[src/rtl/sha3_digest_squeezer.sv]
// sha3_digest_squeezer: captures the low DIGEST_LANES Keccak lanes when the
// permutation controller pulses in_load, then streams them as WORD_W-bit
// words (word 0 = low half of lane 0) over a valid/ready handshake.
// Optional build macro: SQUEEZE_BYTE_SWAP_EN byte-reverses every output word
// so the PS side reads the digest in conventional hex-string order.
`timescale 1ns/1ps
module sha3_digest_squeezer #(
  parameter int DIGEST_LANES = 4,
  parameter int WORD_W       = 32
) (
  input  logic                         clk,
  input  logic                         rst_n,
  input  logic                         in_load,
  input  logic [DIGEST_LANES*64-1:0]   in_digest,
  output logic                         in_ready,
  input  logic                         in_abort,
  output logic                         out_valid,
  input  logic                         out_ready,
  output logic [WORD_W-1:0]            out_data,
  output logic                         out_last,
  output logic [15:0]                  digest_cnt
);

  localparam int NUM_WORDS = DIGEST_LANES * 64 / WORD_W;
  localparam int IDX_W     = (NUM_WORDS > 1) ? $clog2(NUM_WORDS) : 1;
  localparam logic [IDX_W-1:0] LAST_IDX = IDX_W'(NUM_WORDS - 1);
  localparam logic [IDX_W-1:0] IDX_ONE  = IDX_W'(1);

  typedef enum logic [0:0] {
    ST_IDLE   = 1'b0,
    ST_STREAM = 1'b1
  } state_e;

  state_e                              state_q, state_d;
  logic [IDX_W-1:0]                    idx_q, idx_d;
  logic [NUM_WORDS-1:0][WORD_W-1:0]    capture_q, capture_d;
  logic                                valid_q, valid_d;
  logic [WORD_W-1:0]                   data_q, data_d;
  logic [15:0]                         cnt_q, cnt_d;

  // Presentation of one captured word on out_data (raw or byte-reversed).
  function automatic logic [WORD_W-1:0] fmt_word(input logic [WORD_W-1:0] w);
`ifdef SQUEEZE_BYTE_SWAP_EN
    logic [WORD_W-1:0] r;
    r = '0;
    for (int b = 0; b < WORD_W / 8; b++) begin
      r[8*b +: 8] = w[WORD_W-8-8*b +: 8];
    end
    return r;
`else
    return w;
`endif
  endfunction

  // Next-state, capture, word index and registered-output decode.
  always_comb begin
    state_d   = state_q;
    idx_d     = idx_q;
    capture_d = capture_q;
    valid_d   = valid_q;
    data_d    = data_q;
    cnt_d     = cnt_q;
    if (in_abort) begin
      // Flush wins over load and transfer; the digest is not counted.
      state_d = ST_IDLE;
      idx_d   = '0;
      valid_d = 1'b0;
      data_d  = '0;
    end else begin
      case (state_q)
        ST_IDLE: begin
          if (in_load) begin
            capture_d = in_digest;
            idx_d     = '0;
            state_d   = ST_STREAM;
            valid_d   = 1'b1;
            data_d    = fmt_word(in_digest[WORD_W-1:0]);
          end else begin
            valid_d = 1'b0;
          end
        end
        ST_STREAM: begin
          if (out_ready) begin
            if (idx_q == LAST_IDX) begin
              state_d = ST_IDLE;
              idx_d   = '0;
              valid_d = 1'b0;
              data_d  = '0;
              cnt_d   = cnt_q + 16'd1;
            end else begin
              idx_d   = idx_q + IDX_ONE;
              valid_d = 1'b1;
              data_d  = fmt_word(capture_q[idx_d]);
            end
          end else begin
            // Stall: word, index and capture are held.
            valid_d = 1'b1;
          end
        end
        default: begin
          state_d = ST_IDLE;
          idx_d   = '0;
          valid_d = 1'b0;
          data_d  = '0;
        end
      endcase
    end
  end

  // State and datapath registers with asynchronous clear.
  always_ff @(posedge clk or negedge rst_n) begin
    if (!rst_n) begin
      state_q   <= ST_IDLE;
      idx_q     <= '0;
      capture_q <= '0;
      valid_q   <= 1'b0;
      data_q    <= '0;
      cnt_q     <= 16'd0;
    end else begin
      state_q   <= state_d;
      idx_q     <= idx_d;
      capture_q <= capture_d;
      valid_q   <= valid_d;
      data_q    <= data_d;
      cnt_q     <= cnt_d;
    end
  end

  assign in_ready   = (state_q == ST_IDLE);
  assign out_last   = (state_q == ST_STREAM) && (idx_q == LAST_IDX);
  assign out_valid  = valid_q;
  assign out_data   = data_q;
  assign digest_cnt = cnt_q;

endmodule

[config.mk]
export PLATFORM = ihp-sg13g2
export DESIGN_NAME = sha3_digest_squeezer
export DESIGN_NICKNAME = d
export VERILOG_FILES = /design/src/rtl/sha3_digest_squeezer.sv
export SDC_FILE = /design/constraint.sdc
export NUM_CORES = 1
export LEC_CHECK = 0
export ABC_CLOCK_PERIOD_IN_PS = 1400
export BUFFER_PORTS_ARGS = -buffer_cell sg13g2_buf_4
export CAP_MARGIN = 20
export CORE_UTILIZATION = 31
export CTS_CLUSTER_SIZE = 5
export DETAILED_ROUTE_END_ITERATION = 12
export GPL_ROUTABILITY_DRIVEN = 0
export PLACE_DENSITY_LB_ADDON = 0.25
export SLEW_MARGIN = 20
export SYNTH_ARGS = -nofsm -noshare
export SYNTH_HDL_FRONTEND = slang
export SYNTH_SLANG_ARGS = --single-unit
[constraint.sdc]
create_clock -name clk -period 1.4 [get_ports clk]
set_clock_uncertainty 0.2 [all_clocks]
set_input_delay 0.28 -clock clk [delete_from_list [all_inputs] [get_ports clk]]
set_output_delay 0.28 -clock clk [all_outputs]
set_load 0.02 [all_outputs]
==> flow_summary_export.csv, run 1 <==
group,metric,value,unit
floorplan,die_x,310,um
detailed_routing,antenna_left,0,
setup_path,critPathRequiredTime,1.41,ns
detailed_routing,wire_per_inst,34.0,um
sta,hold_violations,0,
setup_path,cp_top_family,"buffers and inverters",
power_and_ir_drop,peakVddDrop,27.8,mV
clocking,cts_buffers,65,
placement,place_ws,-0.479,ns
worst_hold_path,hold_path_class,"in -> reg",
detailed_routing,wl_metal3,31.6,mm
clocking,cts_tree,"built",
detailed_routing,metal2_length,33.1,mm
final_layout,drive_above_1_share,30.7,%
synth,ys_seq_elements,276,
final_layout,final_area,38500,um2
sta,report.final.slew_viol_count,0,
setup_path,crit_buf_inv,4,
status,violations,"negative setup slack",
detailed_routing,drt_iter0_drc,556,
setup_path,cpPeakStageDelay,0.19,ns
final_layout,n_antenna_cell,0,
setup_path,cp_max_fo,7,
final_layout,seqCellArea,13500,um2
setup_path,reg2reg_to,"out_data[20]",
sta,layout_setup_ws,-0.113,ns
sta,setup_viol,20,
synth,syn_inst,1106,
sta,setup_tns,-0.751,ns
setup_path,worstPathCellList,"buf_8 -> buf_16 -> buf_4 -> nand2b_1 -> a21o_1 -> a22oi_1 -> buf_4 -> nand3_1 -> a221oi_1",
placement,place_hpwl,50.5,mm
setup_path,critPathArrivalTime,1.52,ns
setup_path,path_common_cell,"buf_4",
synth,syn_nets,1367,
floorplan,fp.dieH,310,um
worst_hold_path,hold-path-endpoint,"out_data[24]",
floorplan,core,74700,um2
global_route,gr-usage-all-layers,8.75,%
sta,period_needed,1.51,ns
final_layout,multi_input_area,9100,um2
synth,syn_area,23400,um2
clocking,cts_root_buf,"buf_8",
setup_path,cpMaxStageDelayCell,"dfrbpq_2",
sta,drv_fanout,0,
clocking,cts_max_path_buffers,3,
placement,io_buffers,311,
detailed_routing,vias_per_cell,5.70,
global_route,grt_pass1_wl,95.3,mm
detailed_routing,drc,0,
global_route,grt_overflow_total,0,
final_layout,fill_cells,3898,
floorplan,taps,0,
final_layout,fin_cells,1924,
sta,fmax,0.661,GHz
synth,ys_types,27,
sta,period_share,108,%
sta,max_slew_margin,91.2,%
synth,yosysWarnings,1,
final_layout,fin_nets,2179,
sta,rsz0062_at_grt,"yes",
global_route,grt_pass1_vias,12300,
placement,dp_cells,1568,
synth,syn_avg_cell_area,21.2,um2
setup_path,crit_path_end_kind,"register",
floorplan,initial_core_util,31.4,%
clocking,path_clk_slew,0.03,ns
power_and_ir_drop,total_power,25.0,mW
final_layout,syn_to_final_growth,64.3,%
worst_hold_path,hp-start,"in_digest[24]",
flow_run,cap_violations,0,
global_route,grt_start_max_net_pins,9,
clocking,cts.sinks,276,
detailed_routing,via_count,11000,
floorplan,io_pins,312,
setup_path,r2r_setup_slack,-0.11,ns
power_and_ir_drop,powerDensity,649,nW/um2
detailed_routing,wl_metal4,775,um
placement,placed_cell_area,30500,um2
detailed_routing,drt_pass1_iterations,4,
setup_path,ff2ff_path_depth,9,
setup_path,r2r_start,"idx_q[2]",
sta,worst_slew_pin_slew,0.220,ns
clocking,clk_latency,0.35,ns
clocking,htree_levels,3,
floorplan,num_rows,72,
status,status,"finished with violations",
global_route,antenna_found_initial,0,
power_and_ir_drop,power.leakage,2710,nW
worst_hold_path,min_path_cells,3,
detailed_routing,wl,65.5,mm
setup_path,cp-start-kind,"register",
synth,yosysSeqAreaShare,57.7,%
setup_path,critical_path_class,"reg -> reg",
floorplan,dieArea,96100,um2
area by class of cell:
cell class                      instances  share of cell area [%]
Clock buffer                           72                    7.32
Clock inverter                          1                  0.0141
Inverter                               36                   0.561
Multi-Input combinational cell        705                    23.6
Sequential cell                       276                    35.1
Timing Repair Buffer                  834                    33.3
worst max-delay path by stage:
stage | start | to | slack (ns) | cells past startpoint
2_1_floorplan | idx_q[2] | digest_cnt[7] | -0.06 | 8
3_3_place_gp | idx_q[2] | out_data[8] | -0.17 | 7
3_5_place_dp | idx_q[2] | out_data[6] | -0.48 | 8
4_1_cts | idx_q[2] | out_data[23] | -0.08 | 10
5_1_grt | idx_q[0] | out_last | -0.19 | 4
6_report | idx_q[2] | out_data[20] | -0.11 | 9
tightest hold or removal path: cells and delay by family:
| kind | cells | cell delay (ns) |
|---|---|---|
| buf+inv | 1 | 0.06 |
| compound gates | 2 | 0.20 |
routing by layer:
layer / GRT usage, % / share of wire (%) / vias up
Metal1: - / - / 5790
Metal2: 20.1 / 51 / 5046
Metal3: 15.3 / 48 / 127
Metal4: 0.0308 / 1.2 / 0
Metal5: 0 / 0 / -
metrics by stage:
step           hold WS (ns)  utilization, %
3_3_place_gp         0.0801            40.7
3_5_place_dp         0.0775            40.8
6_report             0.0382            51.5
5_1_grt              0.0246            51.5
2_1_floorplan        0.0968               -
4_1_cts              0.0152            50.8
logic make-up after synthesis:
kind of cell	after synthesis	share of synthesized area (%)
AOI/OAI and AO/OA	198	8.92
xor gates and xnor gates	16	0.991
buffers and inverters	125	4.06
DFF	276	57.7
muxes	256	19.8
and+or+nand+nor	235	8.51
state kept, by name (all words and copies together), names as in the netlist:
register / cells
capture_q: 224
digest_cnt: 16
idx_q: 3
out_data: 32
out_valid: 1
cells in the mapped netlist, drive strengths merged:
master,n,area [um2]
nand3,22,200
xnor2,12,174
dfrbpq,276,13500
nand2,40,294
nand2b,53,481
and2,3,27.2
inv,36,196
nor4,1,21.8
a21o,17,216
nand4,4,43.5
or2,1,9.07
buf,89,757
a21oi,50,454
and4,2,29.0
a22oi,33,358
nor2,57,414
o21ai,66,599
and3,1,12.7
mux2,256,4640
a221oi,32,464
nor2b,17,154
nor3,34,308
xor2,4,58.1
layout by cell type (no fill, tap or decap), types with 13 or more instances in the layout:
master / n
nor3_2: 13
nand3_1: 22
buf_1: 92
a21oi_1: 50
o21ai_1: 66
mux2_1: 256
buf_2: 56
nand2_1: 35
buf_16: 70
nor2b_1: 17
nor3_1: 21
nand2b_1: 53
nor2_1: 52
a221oi_1: 32
a22oi_1: 33
dlygate4sd3_1: 259
buf_4: 336
buf_8: 93
dfrbpq_1: 272
a21o_1: 17
inv_1: 34
what timing repair did:
action,4_1_cts,5_1_grt
gates resized for setup,56,54
setup buffers,10,15
hold buffers,259,0
pin swaps,34,50
endpoints found under the setup margin,41,58
endpoints found under the hold margin,260,0
power by group:
group	total (mW)	switching [mW]	internal, mW
Combinational	3.14	1.07	2.07
Clock	9.17	2.84	6.33
Sequential	12.7	0.482	12.2
Note: power is estimated with default switching activity, not from simulation.
==> run 2: changes to the inputs <==
- ABC_AREA: unset -> 1
- PLACE_DENSITY_LB_ADDON: 0.25 -> 0.12
==> flow_summary_export.csv, run 2 <==
group,metric,value,unit
final_layout,top_register,"capture_q",
sta,max_slew_margin,90.1,%
clocking,cts.sinks,276,
sta,layout_setup_ws,-0.141,ns
global_route,grt_pass1_wl,93.3,mm
sta,period_share,110,%
detailed_routing,vias_per_cell,5.73,
global_route,grt_pass1_vias,11800,
setup_path,cp_max_fo,5,
final_layout,layout_commonest_cell,"buf_4",
sta,drv_fanout,0,
synth,synth_flop_cell,"dfrbpq_1",
setup_path,cp-start-kind,"register",
floorplan,dieArea,91500,um2
placement,dp_cells,1482,
final_layout,fill_cells,3718,
floorplan,core,70600,um2
synth,synth.area.top_cells,"dfrbpq_1 61%, mux2_1 18%, nand2_1 3.8%",
synth,yosysTopAreaCellShare,61.0,%
synth,synth_top_cells_by_count,"276 x dfrbpq_1, 216 x mux2_1, 115 x nand2_1",
sta,fmax,0.649,GHz
sta,period_needed,1.54,ns
flow_run,cap_violations,0,
clocking,cts_root_buf,"buf_8",
setup_path,critical_path_class,"reg -> reg",
global_route,antenna_found_initial,0,
synth,ys_seq_elements,276,
detailed_routing,antenna_left,0,
setup_path,startpoint,"idx_q[1]",
floorplan,fp.dieH,302,um
floorplan,num_rows,70,
clocking,htree_levels,3,
synth,yosysSeqAreaShare,61.0,%
synth,synth.most_common_cell,"dfrbpq_1",
worst_hold_path,hold_path_class,"in -> async",
clocking,clk_latency,0.34,ns
clocking,cts_buffers,65,
sta,setup_viol,37,
status,violations,"negative setup slack",
final_layout,syn_to_final_growth,65.4,%
clocking,path_clk_slew,0.02,ns
setup_path,r2r_setup_slack,-0.14,ns
floorplan,taps,0,
synth,synth_area_leader_cell,"dfrbpq_1",
status,status,"finished with violations",
global_route,grt_overflow_total,0,
final_layout,final_area,36700,um2
final_layout,n_antenna_cell,0,
power_and_ir_drop,peakVddDrop,16.2,mV
final_layout,largest_register_ffs,224,
floorplan,io_pins,312,
setup_path,r2r_start,"idx_q[1]",
detailed_routing,via_count,10500,
sta,worst_slew_pin_slew,0.248,ns
global_route,grt_start_max_net_pins,9,
power_and_ir_drop,powerDensity,702,nW/um2
sta,report.final.slew_viol_count,0,
setup_path,endpoint,"out_data[24]",
floorplan,die_x,302,um
setup_path,crit_path_end_kind,"register",
synth,ys_types,28,
clocking,cts_tree,"built",
placement,place_ws,-0.195,ns
clocking,cts_max_path_buffers,3,
setup_path,reg2reg_to,"out_data[24]",
placement,place_hpwl,50.2,mm
final_layout,drive_above_1_share,32.4,%
detailed_routing,wire_per_inst,35.0,um
floorplan,initial_core_util,31.4,%
setup_path,ff2ff_path_depth,14,
placement,placed_cell_area,28800,um2
detailed_routing,drt_iter0_drc,481,
detailed_routing,wl,64.3,mm
detailed_routing,drc,0,
global_route,gr-usage-all-layers,9.05,%
synth,syn_avg_cell_area,21.7,um2
synth,syn_inst,1020,
synth,yosysWarnings,1,
synth,syn_area,22200,um2
synth,syn_nets,1281,
final_layout,fin_nets,2091,
power_and_ir_drop,power.leakage,2530,nW
setup_path,critPathArrivalTime,1.57,ns
detailed_routing,drt_pass1_iterations,5,
final_layout,final_cell_mix,"358 x buf_4, 273 x dfrbpq_1, 257 x dlygate4sd3_1",
setup_path,critPathRequiredTime,1.43,ns
sta,rsz0062_at_grt,"yes",
placement,io_buffers,311,
sta,hold_violations,0,
final_layout,fin_cells,1836,
[run 2: cell types whose count changed after synthesis, sizes merged, moves of 7 or more]
cell	before	now
nand2	40	121
nor3	34	5
nand4	4	19
mux2	256	216
a22oi	33	60
inv	36	29
nand3	22	35
nor2b	17	5
buf	89	68
nand2b	53	0
a221oi	32	8
nor2	57	26
[run 2: final cells by class]
class / count / area [um2] / share of cell area [%]
multi-input cells: 647 / 8150 / 22.2
repair buffers: 811 / 12000 / 32.7
clock inverters: 1 / 5.44 / 0.0148
clock buffers: 72 / 2820 / 7.69
flip-flops and latches: 276 / 13500 / 36.9
inverters: 29 / 183 / 0.500
[run 2: timing repair]
item / CTS / global route
setup endpoints to repair: 40 / 46
setup buffers: 17 / 10
pin swaps: 14 / 29
hold buffers: 257 / 0
gates resized for setup: 58 / 46
hold endpoints to repair: 257 / 0
[run 2: routing by layer]
| layer | wire [um] | vias to the layer above | part of all wire [%] | global-route usage (%) |
|---|---|---|---|---|
| Metal5 | 121 | - | 0.19 | 0 |
| Metal4 | 1280 | 9 | 2.0 | 0.157 |
| Metal3 | 30900 | 138 | 48 | 15.8 |
| Metal2 | 32000 | 4843 | 50 | 20.7 |
| Metal1 | - | 5524 | - | - |
[run 2: critical path, stage by stage (launching register included)]
cell and delay, ns:
dfrbpq_2 0.19, buf_1 0.07, nand2_2 0.05, inv_4 0.03, buf_1 0.07, nor2_2 0.11, buf_2 0.12, inv_4 0.03
buf_8 0.08, buf_16 0.07, a21oi_2 0.05, and2_2 0.11, nand3b_1 0.07, a21oi_1 0.06, a21o_1 0.11
[run 2: kinds of logic (layout without fill, tap and decap cells)]
family | Yosys count | count (layout) | synth area share (%)
AO/OA/AOI/OAI | 197 | 197 | 8.92
XOR/XNOR | 13 | 13 | 0.851
buffers and inverters | 97 | 913 | 3.24
flip-flops | 276 | 276 | 61.0
multiplexers | 216 | 216 | 17.7
AND/OR/NAND/NOR | 221 | 221 | 8.31
[run 2: worst min path at each step]
stage | endpoint | cells after the start | from | slack (ns)
6_report | digest_cnt[14] | 2 | rst_n | 0.06
5_1_grt | digest_cnt[14] | 2 | rst_n | 0.02
4_1_cts | idx_q[2] | 5 | in_abort | 0.02
3_5_place_dp | out_data[3] | 2 | out_data[3] | 0.08
3_3_place_gp | out_data[7] | 2 | out_data[7] | 0.08
2_1_floorplan | capture_q[102] | 2 | capture_q[102] | 0.07
[run 2: report_power, final]
part           total, mW  switching [mW]  internal (mW)
combinational       3.60            1.35           2.26
sequential          13.0           0.555           12.5
clock               9.10            2.77           6.33
[run 2: per-stage QoR]
stage | TNS [ns] | power, mW | util [%] | hold WS, ns
after floorplan | 0 | 14.4 | - | 0.0712
after global placement | -3.03 | 16.1 | 40.8 | 0.0825
after detailed placement | -5.68 | 16.1 | 40.9 | 0.0838
after CTS | -3.12 | 25.8 | 51.3 | 0.0154
after global routing | -7.07 | 26.6 | 51.9 | 0.0199
final | -2.57 | 25.8 | 51.9 | 0.0588
==> run 3: changes to the inputs <==
- CTS_BUF_LIST: unset -> sg13g2_buf_4 sg13g2_buf_8 sg13g2_buf_16
==> flow_summary_export.csv, run 3 (synthesis results as in run 2) <==
group,metric,value,unit
setup_path,critPathRequiredTime,1.43,ns
power_and_ir_drop,peakVddDrop,16.2,mV
floorplan,num_rows,70,
final_layout,final_cell_mix,"358 x buf_4, 273 x dfrbpq_1, 257 x dlygate4sd3_1",
final_layout,largest_register_ffs,224,
floorplan,die_x,302,um
sta,layout_setup_ws,-0.140,ns
global_route,grt_overflow_total,0,
final_layout,seqCellArea,13500,um2
final_layout,fin_util,51.9,%
status,violations,"negative setup slack",
placement,placed_cell_area,28800,um2
sta,hold_violations,0,
placement,place_hpwl,50.2,mm
placement,io_buffers,311,
setup_path,cp-start-kind,"register",
sta,period_share,110,%
clocking,path_clk_slew,0.02,ns
final_layout,drive_above_1_share,32.4,%
global_route,grt_pass1_wl,93.3,mm
clocking,cts_tree,"built",
detailed_routing,vias_per_cell,5.71,
setup_path,crit_buf_inv,7,
clocking,htree_levels,3,
global_route,grt_pass1_vias,11800,
detailed_routing,wire_per_inst,35.0,um
floorplan,fp.dieH,302,um
final_layout,top_register,"capture_q",
global_route,grt_start_max_net_pins,9,
detailed_routing,wl,64.3,mm
sta,max_slew_margin,90.1,%
status,status,"finished with violations",
setup_path,crit_path_end_kind,"register",
detailed_routing,drc,0,
sta,fmax,0.649,GHz
floorplan,core,70600,um2
sta,setup_viol,37,
clocking,cts.sinks,276,
sta,drv_fanout,0,
clocking,clk_latency,0.35,ns
sta,hold-worst-slack,0.0614,ns
setup_path,cpPeakStageDelay,0.19,ns
setup_path,critical_path_class,"reg -> reg",
final_layout,multi_input_area,8150,um2
final_layout,layout_commonest_cell,"buf_4",
final_layout,n_antenna_cell,0,
placement,dp_cells,1482,
detailed_routing,drt_pass1_iterations,4,
sta,period_needed,1.54,ns
floorplan,initial_core_util,31.4,%
sta,report.final.slew_viol_count,0,
final_layout,syn_to_final_growth,65.3,%
floorplan,dieArea,91500,um2
placement,place_ws,-0.195,ns
sta,worst_slew_pin_slew,0.248,ns
clocking,cts_root_buf,"buf_8",
final_layout,final_area,36600,um2
power_and_ir_drop,powerDensity,702,nW/um2
final_layout,fin_nets,2091,
setup_path,cp_top_family,"buffers and inverters",
setup_path,cp_max_fo,5,
detailed_routing,via_count,10500,
setup_path,cpMaxStageDelayCell,"dfrbpq_2",
floorplan,taps,0,
flow_run,cap_violations,0,
setup_path,worstPathCellList,"buf_1 -> nand2_2 -> inv_4 -> buf_1 -> nor2_2 -> buf_2 -> inv_4 -> buf_8 -> buf_16 -> a21oi_2 -> and2_2 -> nand3b_1 -> a21oi_1 -> a21o_1",
final_layout,fin_cells,1836,
global_route,gr-usage-all-layers,9.05,%
worst_hold_path,hold_path_class,"in -> async",
final_layout,fill_cells,3720,
detailed_routing,drt_iter0_drc,510,
detailed_routing,antenna_left,0,
clocking,cts_buffers,65,
floorplan,io_pins,312,
global_route,antenna_found_initial,0,
power_and_ir_drop,power.leakage,2530,nW
clocking,cts_max_path_buffers,3,
sta,rsz0062_at_grt,"yes",
setup_path,critPathArrivalTime,1.57,ns
-- run 3: cell types whose count changed in the layout (fill, tap and decap cells not counted) --
| cell | change |
|---|---|
| buf_1 | -6 |
| inv_1 | +6 |
-- run 3: area by class of cell --
class,count,share of cell area (%)
timing repair buffer,811,32.7
inverter,29,0.500
multi-input combinational,647,22.2
sequential,276,36.9
clock buffer,66,7.57
clock inverter,7,0.104
-- run 3: repair_timing --
| item | 4_1_cts | 5_1_grt |
|---|---|---|
| endpoints found under the hold margin | 257 | 0 |
| setup buffers | 17 | 10 |
| hold buffers | 257 | 0 |
| setup endpoints to repair | 40 | 46 |
| gates resized for setup | 58 | 46 |
| pin swaps | 14 | 29 |
-- run 3: report_power, final --
group	switching (mW)	total [mW]	internal, mW
registers	0.557	13.1	12.5
logic	1.35	3.61	2.26
clock network	2.77	9.06	6.29
-- run 3: through the flow --
stage	TNS, ns	power [mW]
floorplan	0	14.4
global placement	-3.03	16.1
detailed placement	-5.68	16.1
CTS	-3.13	25.8
global route	-7.08	26.6
finish	-2.59	25.7
-- run 3: path summary, 6_finish.rpt --
kind / startpoint / endpoint / slack, ns / cells after the start
min in group clk: in_abort / idx_q[2] / 0.06 / 5
setup reg to reg: idx_q[1] / out_data[24] / -0.14 / 14
hold reg to reg: out_data[3] / out_data[3] / 0.09 / 2
setup / recovery: idx_q[1] / out_data[24] / -0.14 / 14
max in group asynchronous: rst_n / capture_q[187] / 0.57 / 4
hold / removal: rst_n / digest_cnt[14] / 0.06 / 2
-- run 3: metal layers --
layer	GRT usage [%]	vias up	routed length, um
Metal1	-	5525	-
Metal2	20.7	4834	32000
Metal3	15.8	126	30900
Metal4	0.157	4	1300
Metal5	0	-	46
